### src/rtl/fpu_pkg.sv
// fpu_pkg: shared FPU encodings -- rounding modes, exponent limits,
// IEEE-754 constants and fflags bit positions.
package fpu_pkg;

  typedef enum logic [2:0] {
    RM_RNE = 3'b000,
    RM_RTZ = 3'b001,
    RM_RDN = 3'b010,
    RM_RUP = 3'b011,
    RM_RMM = 3'b100
  } rm_e;

  typedef enum logic [1:0] {
    SPC_NONE = 2'b00,
    SPC_INF  = 2'b01,
    SPC_QNAN = 2'b10
  } special_e;

  localparam int unsigned BIAS    = 127;
  localparam int unsigned EXP_MAX = 255;

  localparam logic [31:0] CANON_NAN  = 32'h7FC0_0000;
  localparam logic [31:0] POS_INF    = 32'h7F80_0000;
  localparam logic [30:0] MAX_FINITE = 31'h7F7F_FFFF;

  // fflags = {NV, DZ, OF, UF, NX}
  localparam int unsigned FF_NX = 0;
  localparam int unsigned FF_UF = 1;
  localparam int unsigned FF_OF = 2;
  localparam int unsigned FF_DZ = 3;
  localparam int unsigned FF_NV = 4;

endpackage

### src/rtl/fpu_round_inc.sv
// fpu_round_inc: combinational round-up decision from the rounding mode,
// result sign and the lsb/guard/round/sticky bits. Shared with the
// conversion unit.
module fpu_round_inc
  import fpu_pkg::*;
(
  input  logic [2:0] rm,
  input  logic       sign,
  input  logic       lsb,
  input  logic       g,
  input  logic       r,
  input  logic       s,
  output logic       inc
);

  logic inexact;

  // Select the increment rule; reserved mode codes fall back to RNE
  always_comb begin
    inexact = g | r | s;
    inc     = 1'b0;
    case (rm_e'(rm))
      RM_RTZ:  inc = 1'b0;
      RM_RDN:  inc = sign & inexact;
      RM_RUP:  inc = !sign & inexact;
      RM_RMM:  inc = g;
      default: inc = g & (r | s | lsb);
    endcase
  end

endmodule

### src/rtl/fpu_norm_round.sv
// fpu_norm_round: normalizes the unrounded single-precision result using the
// leading-one position, aligns subnormals, rounds per rm and produces the
// IEEE-754 word with fflags through a 2-stage valid/ready pipeline.
// Optional: define FPU_NR_SPECIALS_EN to pass inf/qNaN through in_special.
module fpu_norm_round
  import fpu_pkg::*;
#(
  parameter int unsigned EXP_W  = 10,
  parameter int unsigned MANT_W = 28
) (
  input  logic              clk,
  input  logic              rstn,
  input  logic              in_valid,
  output logic              in_ready,
  input  logic              in_sign,
  input  logic [EXP_W-1:0]  in_exp,
  input  logic [MANT_W-1:0] in_mant,
  input  logic [4:0]        in_lead,
  input  logic [2:0]        in_rm,
  input  logic [1:0]        in_special,
  output logic              out_valid,
  input  logic              out_ready,
  output logic [31:0]       out_result,
  output logic [4:0]        out_fflags
);

  // One extra bit so exponent adjustments never wrap
  localparam int unsigned EW = EXP_W + 1;

  logic s1_valid, s2_valid, s1_adv, s2_adv;

  assign s2_adv    = !s2_valid || out_ready;
  assign s1_adv    = !s1_valid || s2_adv;
  assign in_ready  = s1_adv;
  assign out_valid = s2_valid;

  // ---------------- stage 1: normalize / subnormal align ----------------
  logic [EW-1:0]     e_in, e_norm, e_align, rshift;
  logic [MANT_W-1:0] m_norm, m_align, lost_mask;
  logic [4:0]        lshift, rsh_sat;
  logic              tiny_n;

  // Put the leading one at bit 26, then denormalize if the exponent underflows
  always_comb begin
    e_in   = {in_exp[EXP_W-1], in_exp};
    m_norm = in_mant;
    e_norm = e_in;
    lshift = '0;
    if (in_lead == 5'd27) begin
      m_norm = {1'b0, in_mant[MANT_W-1:2], |in_mant[1:0]};
      e_norm = e_in + EW'(1);
    end else if (in_lead < 5'd26) begin
      lshift = 5'd26 - in_lead;
      m_norm = in_mant << lshift;
      e_norm = e_in - EW'(lshift);
    end
    tiny_n    = e_norm[EW-1] || (e_norm == '0);
    rshift    = EW'(1) - e_norm;
    // Shifts of 27 or more leave only sticky information
    rsh_sat   = ((rshift[EW-1:5] != '0) || (rshift[4:0] > 5'd27)) ? 5'd27 : rshift[4:0];
    lost_mask = ~({MANT_W{1'b1}} << rsh_sat);
    m_align   = m_norm;
    e_align   = e_norm;
    if (tiny_n) begin
      m_align = (m_norm >> rsh_sat) | MANT_W'(|(m_norm & lost_mask));
      e_align = '0;
    end
  end

  logic              s1_sign, s1_tiny, s1_zero;
  logic [EW-1:0]     s1_exp;
  logic [MANT_W-1:0] s1_mant;
  logic [2:0]        s1_rm;

  // Stage 1 register: capture the aligned operand when stage 1 can advance
  always_ff @(posedge clk or negedge rstn) begin
    if (!rstn) begin
      s1_valid <= 1'b0;
      s1_sign  <= 1'b0;
      s1_tiny  <= 1'b0;
      s1_zero  <= 1'b0;
      s1_exp   <= '0;
      s1_mant  <= '0;
      s1_rm    <= '0;
    end else if (s1_adv) begin
      s1_valid <= in_valid;
      if (in_valid) begin
        s1_sign <= in_sign;
        s1_tiny <= tiny_n;
        s1_zero <= (in_mant == '0);
        s1_exp  <= e_align;
        s1_mant <= m_align;
        s1_rm   <= in_rm;
      end
    end
  end

`ifdef FPU_NR_SPECIALS_EN
  logic [1:0] s1_special;

  // Special-value tag travels alongside the operand
  always_ff @(posedge clk or negedge rstn) begin
    if (!rstn) begin
      s1_special <= '0;
    end else if (s1_adv && in_valid) begin
      s1_special <= in_special;
    end
  end
`endif

  // ---------------- stage 2: round and pack ----------------
  logic          inc, inexact, ovf, to_inf;
  logic [24:0]   sum;
  logic [EW-1:0] exp_r;
  logic [22:0]   frac;
  logic [31:0]   res_n;
  logic [4:0]    fl_n;

  fpu_round_inc u_round_inc (
    .rm   (s1_rm),
    .sign (s1_sign),
    .lsb  (s1_mant[3]),
    .g    (s1_mant[2]),
    .r    (s1_mant[1]),
    .s    (s1_mant[0]),
    .inc  (inc)
  );

  // Apply the increment, resolve carry/overflow and assemble result and flags
  always_comb begin
    inexact = |s1_mant[2:0];
    sum     = {1'b0, s1_mant[26:3]} + 25'(inc);
    exp_r   = s1_exp;
    frac    = sum[22:0];
    if (s1_tiny) begin
      // A carry into bit 23 turns the subnormal into the minimum normal
      exp_r = EW'(sum[23]);
    end else if (sum[24]) begin
      exp_r = s1_exp + EW'(1);
      frac  = sum[23:1];
    end
    ovf    = !s1_tiny && (exp_r >= EW'(EXP_MAX));
    to_inf = 1'b1;
    case (rm_e'(s1_rm))
      RM_RTZ:  to_inf = 1'b0;
      RM_RDN:  to_inf = s1_sign;
      RM_RUP:  to_inf = !s1_sign;
      default: to_inf = 1'b1;
    endcase
    res_n        = {s1_sign, exp_r[7:0], frac};
    fl_n         = '0;
    fl_n[FF_NV]  = 1'b0;
    fl_n[FF_DZ]  = 1'b0;
    fl_n[FF_OF]  = ovf;
    fl_n[FF_UF]  = s1_tiny & inexact;
    fl_n[FF_NX]  = inexact | ovf;
    if (ovf) begin
      res_n = {s1_sign, to_inf ? POS_INF[30:0] : MAX_FINITE};
    end
    if (s1_zero) begin
      res_n = {s1_sign, 31'b0};
      fl_n  = '0;
    end
`ifdef FPU_NR_SPECIALS_EN
    if (special_e'(s1_special) == SPC_INF) begin
      res_n = {s1_sign, POS_INF[30:0]};
      fl_n  = '0;
    end else if (special_e'(s1_special) == SPC_QNAN) begin
      res_n = CANON_NAN;
      fl_n  = '0;
    end
`endif
  end

  // Stage 2 register: output holds until the consumer accepts it
  always_ff @(posedge clk or negedge rstn) begin
    if (!rstn) begin
      s2_valid   <= 1'b0;
      out_result <= '0;
      out_fflags <= '0;
    end else if (s2_adv) begin
      s2_valid <= s1_valid;
      if (s1_valid) begin
        out_result <= res_n;
        out_fflags <= fl_n;
      end
    end
  end

  logic unused_bits;
`ifdef FPU_NR_SPECIALS_EN
  assign unused_bits = s1_mant[MANT_W-1];
`else
  assign unused_bits = s1_mant[MANT_W-1] ^ (^in_special);
`endif

endmodule

### config.mk
export PLATFORM = asap7
export DESIGN_NAME = fpu_norm_round
export DESIGN_NICKNAME = d
export VERILOG_FILES = /design/src/rtl/fpu_pkg.sv /design/src/rtl/fpu_round_inc.sv /design/src/rtl/fpu_norm_round.sv
export SDC_FILE = /design/constraint.sdc
export NUM_CORES = 1
export LEC_CHECK = 0
export ABC_AREA = 1
export BUFFER_PORTS_ARGS = -buffer_cell BUFx2_ASAP7_75t_R
export CAP_MARGIN = 0
export CORE_AREA = 1.5 1.5 26.8 27
export CORNER = BC
export CTS_CLUSTER_SIZE = 10
export DETAILED_ROUTE_END_ITERATION = 8
export DIE_AREA = 0 0 28.3 28.5
export GPL_TIMING_DRIVEN = 0
export HOLD_SLACK_MARGIN = 15.0
export SLEW_MARGIN = 20
export SYNTH_ARGS = -nofsm -noshare
export SYNTH_HDL_FRONTEND = slang
export SYNTH_HIERARCHICAL = 1
export SYNTH_MINIMUM_KEEP_SIZE = 0
export SYNTH_SLANG_ARGS = --single-unit
export TNS_END_PERCENT = 100
### constraint.sdc
# times in ps, capacitances in fF
create_clock -name clk -period 600 [get_ports clk]
set_clock_uncertainty 5 [all_clocks]
set_input_delay 60 -clock clk [delete_from_list [all_inputs] [get_ports clk]]
set_output_delay 60 -clock clk [all_outputs]
set_load 0.5 [all_outputs]
==> results of run 1 <==
registers in the layout, indices dropped and copies added, names as in the netlist:
name and flops:
out_result 32, s1_valid 1, out_fflags 3, s1_zero 1, s1_tiny 1, s1_rm 3, s1_sign 1, s1_mant 27
out_valid 1, s1_exp 10
cells in the mapped netlist:
cell,number,area [um^2]
AO221x1,8,1.17
NAND2x2,9,1.31
AND2x2,71,6.21
INVx2,7,0.408
AO22x1,8,1.05
AOI221x1,3,0.612
OA21x2,49,5.00
TIELOx1,1,0.0437
BUFx3,7,0.612
XOR2x2,35,5.61
OA211x2,5,0.583
OR3x1,5,0.437
BUFx5,2,0.233
FAx1,1,0.204
BUFx12f,1,0.262
OAI22x1,4,0.583
NOR2x2,10,1.46
BUFx4f,3,0.350
OA22x2,11,1.60
AND5x1,2,0.233
AOI22x1,11,1.60
NAND2x1,142,12.4
NOR2x1,156,13.6
AO21x1,157,13.7
OAI21x1,161,18.8
XNOR2x2,5,0.802
BUFx2,68,4.96
OR5x1,4,0.467
AO32x1,25,2.92
BUFx4,1,0.102
AOI21x1,109,12.7
OR4x1,11,1.12
NAND3x1,20,3.21
NOR3x1,7,1.12
AOI211x1,2,0.350
NAND3x2,1,0.292
TIEHIx1,1,0.0437
AND4x1,7,0.714
AND3x1,27,2.36
BUFx6f,3,0.437
DFFASRHQNx1,80,30.3
INVx1,185,8.09
cell type report:
type	instances	share of cell area, %
Clock buffer	10	0.928
Inverter	192	4.79
Tap cell	236	3.88
Multi-Input combinational cell	1067	63.4
Sequential cell	80	17.1
Timing Repair Buffer	85	3.78
Buffer	83	3.84
Tie cell	82	2.02
Clock inverter	6	0.287
how the worst max path moves through the flow:
stage                           from  cells after the start  slack [ps]        endpoint
after floorplan           in_lead[0]                     24          38      s1_mant[0]
after global placement    in_lead[0]                     25         -48      s1_mant[9]
after detailed placement  in_lead[0]                     25         -53      s1_mant[9]
after CTS                 in_lead[0]                     26          12      s1_mant[0]
after global routing        s1_rm[0]                     28           1  out_result[12]
final                       s1_rm[0]                     28          29  out_result[22]
metal layers:
metal / GRT usage [%] / up-vias
M3: 11.6 / 811
M5: 1.06 / 0
M2: 15.8 / 7072
M7: 0 / -
M4: 1.17 / 72
M1: - / 5044
M6: 0 / 0
cells by family after synthesis:
logic type	Yosys count	synth area share, %
buf+inv	277	9.77
flops	80	19.2
compound gates	553	38.4
simple gates	472	28.5
xor+xnor	40	4.06
fa+ha+maj	1	0.129
other cells	2	0.0553
stage by stage:
step,TNS (ps),total power [uW],std cells
5_1_grt,0,982,1841
2_1_floorplan,0,692,1505
3_3_place_gp,-1000,789,1823
3_5_place_dp,-1153,795,1825
4_1_cts,0,946,1841
6_report,0,944,1841
cell usage in the layout (no fill, tap or decap), types with 3 or more instances in the layout:
cell           n
INVx1        185
OAI21x1      161
AO21x1       157
NOR2x1       155
BUFx2        149
NAND2x1      142
AOI21x1      109
DFFASRHQNx1   80
TIEHIx1       80
AND2x2        71
OA21x2        49
XOR2x2        35
AND3x1        27
AO32x1        25
NAND3x1       20
OA22x2        11
NOR2x2        11
AOI22x1       11
OR4x1         11
NAND2x2        9
BUFx8          9
BUFx3          8
AO221x1        8
AO22x1         8
INVx2          7
NOR3x1         7
AND4x1         7
OA211x2        5
OR3x1          5
XNOR2x2        5
OAI22x1        4
OR5x1          4
AOI221x1       3
BUFx4f         3
BUFx6f         3
INVx3          3
what timing repair did:
action,4_1_cts,5_1_grt
pin swaps,2,1
resized for setup,1,0
hold endpoints to repair,0,0
gates cloned,0,1
setup endpoints to repair,19,23
setup buffers,1,0
worst reg2reg max path, delay by kind of cell, from the launching register on:
family,cells,stage delay (ps)
compound gates,4,51
xor+xnor,2,47
buf+inv,3,73
flops,1,49
simple gates,19,331
power by group:
part,internal [uW],switching (uW)
Clock,76.0,76.9
Sequential,217,31.1
Combinational,226,317
==> flow_metrics.tcl, run 1 <==
set metrics [dict create \
    ys_seq_area_share_pct 19.2 \
    port_buffers 82 \
    cp-start-kind "register" \
    rows 94 \
    crit_required_ps 621 \
    postRouteAntennaNets 0 \
    syn_avg_cell_area_um2 0.111 \
    worstPathMaxFanout 10 \
    grt_overflow 0 \
    first_global_vias 11700 \
    place_area_um2 175 \
    dr.pass1.iters 4 \
    globalplace.congestion 0.625 \
    cts_tree "done" \
    hpwl_um 3610 \
    cts_buffers 9 \
    drc 0 \
    syn2layout_area_growth_pct 12.2 \
    vias 13000 \
    fin_util_pct 27.7 \
    hold_class "primary input to register" \
    regArea_um2 30.3 \
    tightest_slew_ps 79.2 \
    ys_seq_elements 80 \
    grt_usage_pct 6.09 \
    rsz0062_at_grt "false" \
    timing.final.crit_share_pct 95.2 \
    drive_above_1_share_pct 24.2 \
    rrSetupSlack_ps 29 \
    cp_data_arrival_time_ps 592 \
    critPathBufInv 3 \
    finalSetupViolCount 0 \
    clk_latency_ps 42 \
    design_area_um2 178 \
    coreArea_um2 641 \
    hp-start "out_ready" \
    leakage_uw 0.0969 \
    fmax_mhz 1750 \
    setup_ws_ps 28.8 \
    cts-root-buf "BUFx8" \
    clock_sinks 80 \
    antenna_cells 0 \
    wl_m4_um 426 \
    hold_slack_ps 17.9 \
    slew_headroom_pct 75.3 \
    ys_types 42 \
    place_ws_ps -53.1 \
    dieArea_um2 807 \
    grt_max_degree 35 \
    ir_drop_mv 1.85 \
    cts.clk_slew.worst_paths_ps 17 \
    cpLargestDelayFamily "simple AND/OR/NAND/NOR gates" \
    max_stage_delay_ps 49 \
    syn-cell-area_um2 158 \
    drt_iter0_drc 239 \
    grt_pass1_wl_um 6410 \
    cts_max_path_buffers 2 \
    crit_type "register to register" \
    cpMostUsedCell "NOR2x1" \
    highest_layer "M5" \
    maxSlewViolCount 0 \
    r2r-start "s1_rm[0]" \
    nets 1654 \
    drt-wirelength-per-cell_um 2.27 \
    multi_input_area_um2 113 \
    num_io_pins 92 \
    initial_core_util_pct 24.7 \
    power_density_nw_per_um2 5320 \
    final_hold_viol_count 0 \
    min_to "out_valid" \
    nFillCells 2927 \
    r2r-end "out_result[22]" \
    status "complete, no violations" \
    die_w_um 28.3 \
    reg2regPathDepth 28 \
    end_kind "register" \
    finalCriticalPeriod_ps 571 \
    vias_per_cell 7.06 \
    worst_path_max_delay_cell "DFFASRHQNx1" \
    maxCapViolCount 0 \
    wl_m3_um 1940 \
    syn_inst 1425 \
    m2_length_um 1720 \
    hold_depth 2 \
    htree_levels 3 \
    hold_buffers 0 \
    finalWirelength_um 4170 \
    die_h_um 28.5 \
    synth_warnings 33 \
]
(Power assumes the default switching activity.)
==> inputs of run 2 (changes only) <==
--- a/config.mk
+++ b/config.mk
@@ -16,4 +16,5 @@
 export GPL_TIMING_DRIVEN = 0
 export HOLD_SLACK_MARGIN = 15.0
+export RECOVER_POWER = 100
 export SLEW_MARGIN = 20
 export SYNTH_ARGS = -nofsm -noshare
==> constraint.sdc (replaced) <==
# times in ps, capacitances in fF
create_clock -name clk -period 640 [get_ports clk]
set_clock_uncertainty 5 [all_clocks]
set_input_delay 64 -clock clk [delete_from_list [all_inputs] [get_ports clk]]
set_output_delay 64 -clock clk [all_outputs]
set_load 5 [all_outputs]
==> run 2 against run 1 <==
Effect of this change: non-clock buffer count is 1 higher; utilization down 0.12 points; setup slack got worse by 4.0 ps; worst hold slack improved by 2.7 ps; via count grew 0.55%; global-route usage hardly changed.
==> flow_metrics.tcl, run 2 (synthesized netlist as in run 1, its figures left out) <==
set metrics [dict create \
    cts-root-buf "BUFx8" \
    ir_drop_mv 1.75 \
    top_regs "out_result: 32 flops, s1_mant: 27 flops, s1_exp: 10 flops" \
    cts_buffers 9 \
    largest_reg_flops 32 \
    num_io_pins 92 \
    maxCapViolCount 0 \
    fin_util_pct 27.6 \
    worstPathMaxFanout 10 \
    drt_iter0_drc 220 \
    vias_per_cell 7.10 \
    post_cts_resized 0 \
    first_global_vias 11700 \
    setup_ws_ps 24.8 \
    hpwl_um 3610 \
    hold_buffers 0 \
    maxSlewViolCount 0 \
    rows 94 \
    finalWirelength_um 4180 \
    finalSetupViolCount 0 \
    grt_pass1_wl_um 6420 \
    total_power_uw 923 \
    die_w_um 28.3 \
    coreArea_um2 641 \
    syn2layout_area_growth_pct 11.7 \
    rsz0062_at_grt "false" \
    fmax_mhz 1630 \
    place_area_um2 175 \
    status "complete, no violations" \
    globalplace.congestion 0.625 \
    cp_data_arrival_time_ps 636 \
    cts_max_path_buffers 2 \
    slew_headroom_pct 62.8 \
    worst_path_max_delay_cell "FAx1" \
    layout_common_cells "INVx1, OAI21x1, AO21x1" \
    cp-start-kind "primary input" \
    grt_max_degree 35 \
    hold_slack_ps 20.6 \
    design_area_um2 177 \
    clock_sinks 80 \
    cts.clk_slew.worst_paths_ps 18 \
    timing.final.crit_share_pct 96.1 \
    crit_type "primary input to register" \
    leakage_uw 0.0959 \
    clk_latency_ps 43 \
    initial_core_util_pct 24.7 \
    place_ws_ps -17.1 \
    end_kind "register" \
    finalCriticalPeriod_ps 615 \
    grt_usage_pct 6.09 \
    max_stage_delay_ps 51 \
    drt-wirelength-per-cell_um 2.27 \
    dieArea_um2 807 \
    cts_tree "done" \
    antenna_cells 0 \
    reg2regPathDepth 28 \
    regMostFlops "out_result" \
    port_buffers 82 \
    die_h_um 28.5 \
    tightest_slew_ps 119 \
    grt_overflow 0 \
    hold_class "primary input to asynchronous set/reset pin" \
    drc 0 \
    cts_setup_buffers 0 \
    drive_above_1_share_pct 24.0 \
    postRouteAntennaNets 0 \
    crit_required_ps 661 \
    dr.pass1.iters 4 \
    final_hold_viol_count 0 \
    htree_levels 3 \
    final_common_cell "INVx1" \
    nets 1654 \
    nFillCells 2935 \
    vias 13100 \
    power_density_nw_per_um2 5220 \
]
==> run 2: through the flow <==
stage / setup TNS, ps / instances
global placement: -95.4 / 1823
finish: 0 / 1841
global route: 0 / 1841
CTS: 0 / 1841
floorplan: 0 / 1505
detailed placement: -219 / 1825
==> run 2: final cells by class <==
type	count	area, um^2	share of cell area [%]
Tie cell	82	3.59	2.03
Sequential cell	80	30.3	17.2
Clock buffer	10	1.65	0.932
Inverter	192	8.50	4.81
Buffer	85	6.95	3.93
Tap cell	236	6.88	3.89
Multi-Input combinational cell	1066	112	63.5
Timing Repair Buffer	84	6.12	3.46
Clock inverter	6	0.510	0.289
==> run 2: final timing paths <==
check,startpoint,slack [ps],to
setup / recovery,in_lead[0],25,s1_mant[9]
setup reg to reg,s1_rm[0],69,out_result[22]
min in group clk,out_ready,21,out_valid
hold reg to reg,out_result[16],33,out_result[16]
max in group asynchronous,rstn,467,s1_mant[10]
hold / removal,rstn,21,out_valid
==> run 2: worst max-delay path, delay by kind of cell <==
family                     cells  cell delay (ps)
adders and majority gates      1               51
and+or+nand+nor               10              218
AOI/OAI and AO/OA              6               97
buffers and inverters          7              165
xor gates and xnor gates       1               29
==> run 2: where the power goes <==
part           switching (uW)  leakage, uW  internal (uW)
sequential               29.1      0.00900            204
clock                    72.2      0.00179           71.3
combinational             335       0.0851            212
==> run 2: metal layers <==
layer  wire [um]  track usage, %  up-vias
M6             0               0        0
M3          1960            11.7      791
M2          1710            15.7     7178
M4           422            1.15       58
M7             0               0        -
M5            86            1.07        0
M1             -               -     5044
==> inputs of run 3 (changes only) <==
Settings changed: REMOVE_ABC_BUFFERS set to 1, TNS_END_PERCENT 100 to 20.
==> run 3 against run 2 <==
Effect of this change: die area stayed put; sequential share of layout area increased by 0.19 points; clock power grew 16%; largest cell class unchanged; global-route usage decreased by 0.14 points; via count is 1.3% lower.
==> flow_metrics.tcl, run 3 (synthesized netlist as in run 1, its figures left out) <==
set metrics [dict create \
    cpMostUsedCell "NOR2x1" \
    cts_buffers 9 \
    syn2layout_area_growth_pct 10.5 \
    r2r-start "s1_rm[0]" \
    drive_above_1_share_pct 22.2 \
    r2r-end "out_result[8]" \
    crit_type "primary input to register" \
    grt_pass1_wl_um 6240 \
    tightest_slew_ps 228 \
    wl_m3_um 1900 \
    max_stage_delay_ps 53 \
    hpwl_um 3220 \
    grt_max_degree 42 \
    first_global_vias 11400 \
    ir_drop_mv 1.60 \
    worstPathMaxFanout 41 \
    vias_per_cell 7.20 \
    initial_core_util_pct 24.7 \
    hold_class "primary input to register" \
    drc 0 \
    die_w_um 28.3 \
    dieArea_um2 807 \
    final_common_cell "INVx1" \
    cts_tree "done" \
    maxCapViolCount 0 \
    total_power_uw 948 \
    place_inst 1747 \
    crit_required_ps 661 \
    coreArea_um2 641 \
    grt_overflow 0 \
    worstPathCellList "BUFx4 > INVx5 > NOR2x1 > FAx1 > NOR2x1 > AO21x1 > INVx1 > AO21x1 > NOR2x1 > NAND2x2 > NOR2x2 > NAND3x2 > NOR2x1 > OAI21x1 > NOR2x2 > NAND2x1 > BUFx3 > NAND2x1 > AO21x1 > NAND2x1 > AOI21x1 > OR3x1 > AOI22x1" \
    num_io_pins 92 \
    rows 94 \
    m2_length_um 1600 \
    clk_latency_ps 43 \
    leakage_uw 0.0949 \
    largest_reg_flops 32 \
    status "complete, no violations" \
    maxSlewViolCount 0 \
    design_area_um2 175 \
    end_kind "register" \
    worst_path_max_delay_cell "FAx1" \
    timing.final.crit_share_pct 95.8 \
    die_h_um 28.5 \
    vias 12900 \
    grt_usage_pct 5.95 \
    cts_max_path_buffers 2 \
    reg2regPathDepth 27 \
    finalSetupViolCount 0 \
    antenna_cells 0 \
    nets 1606 \
    crit_start "in_lead[0]" \
    globalplace.congestion 0.585 \
    cts.clk_slew.worst_paths_ps 13 \
    finalWirelength_um 4110 \
    final_hold_viol_count 0 \
    postRouteAntennaNets 0 \
    top_regs "out_result: 32 flops, s1_mant: 27 flops, s1_exp: 10 flops" \
    crit_end "s1_mant[22]" \
    cp_data_arrival_time_ps 634 \
    place_area_um2 169 \
    layout_common_cells "INVx1, OAI21x1, AO21x1" \
    cp-start-kind "primary input" \
    rrSetupSlack_ps 29 \
    regMostFlops "out_result" \
    dr.pass1.iters 4 \
    layout.cells.non_filler 1792 \
    htree_levels 3 \
    wl_m4_um 452 \
    power_density_nw_per_um2 5420 \
    fmax_mhz 1630 \
    slew_headroom_pct 28.8 \
    rsz0062_at_grt "true" \
    drt_iter0_drc 277 \
    drt-wirelength-per-cell_um 2.29 \
    cts-root-buf "BUFx8" \
    finalCriticalPeriod_ps 613 \
    clock_sinks 80 \
    port_buffers 87 \
    fin_tns_setup_ps 0 \
    hold_buffers 0 \
]
[run 3: cell types whose count changed in the layout (fill, tap and decap cells not counted), moves of 2 or more]
cell / previous run / this run
BUFx2: 153 / 90
BUFx3: 7 / 15
INVx1: 185 / 179
BUFx6f: 3 / 7
NAND2x2: 7 / 11
NOR2x2: 10 / 14
BUFx4f: 3 / 0
BUFx12: 0 / 2
BUFx5: 2 / 0
[run 3: cell type report]
class | count | area [um^2]
sequential | 80 | 30.3
tie | 82 | 3.59
timing repair buffer | 113 | 9.00
tap | 236 | 6.88
clock buffer | 12 | 2.22
clock inverter | 3 | 0.277
multi-input combinational | 1074 | 114
inverter | 192 | 8.75
fill | 2934 | 467
[run 3: worst min-delay path by stage]
stage,end,startpoint,slack [ps],cells past startpoint
after floorplan,s1_mant[10],s1_mant[10],32,1
after global placement,out_result[0],out_result[0],33,1
after detailed placement,out_result[20],out_result[20],33,1
after CTS,out_valid,out_ready,21,2
after global routing,out_valid,out_ready,21,2
final,out_valid,out_ready,23,2
[run 3: stage by stage]
stage                     hold slack [ps]  util (%)  worst slack [ps]
after floorplan                      31.8         -             -40.2
after global placement               33.3      26.2              -234
after detailed placement             33.3      26.4              -235
after CTS                            21.1      26.9              7.01
after global routing                 21.0      27.3             -1.62
final                                23.3      27.3              26.9
[run 3: repair_timing]
action,CTS,global route
hold endpoints to repair,0,0
setup endpoints to repair,50,49
gates cloned,5,3
pin swaps,4,15
gates resized for setup,15,13
setup buffers,0,22
[run 3: layer usage]
metal / GRT usage [%] / up-vias / share of wire (%)
M7: 0 / - / 0
M6: 0 / 0 / 0
M5: 1.83 / 2 / 3.7
M4: 1.48 / 69 / 11
M3: 11.0 / 825 / 46
M2: 14.9 / 7050 / 39
M1: - / 4952 / -
[run 3: power breakdown]
| part | leakage [uW] | switching [uW] | total, uW | internal (uW) |
|---|---|---|---|---|
| clock | 0.00219 | 71.8 | 166 | 94.6 |
| sequential | 0.00900 | 28.9 | 233 | 204 |
| combinational | 0.0837 | 337 | 548 | 211 |
[run 3: worst max-delay path, delay by kind of cell]
kind	cells	cell delay (ps)
simple gates	12	266
compound gates	6	125
fa+ha+maj	1	53
buf+inv	4	97
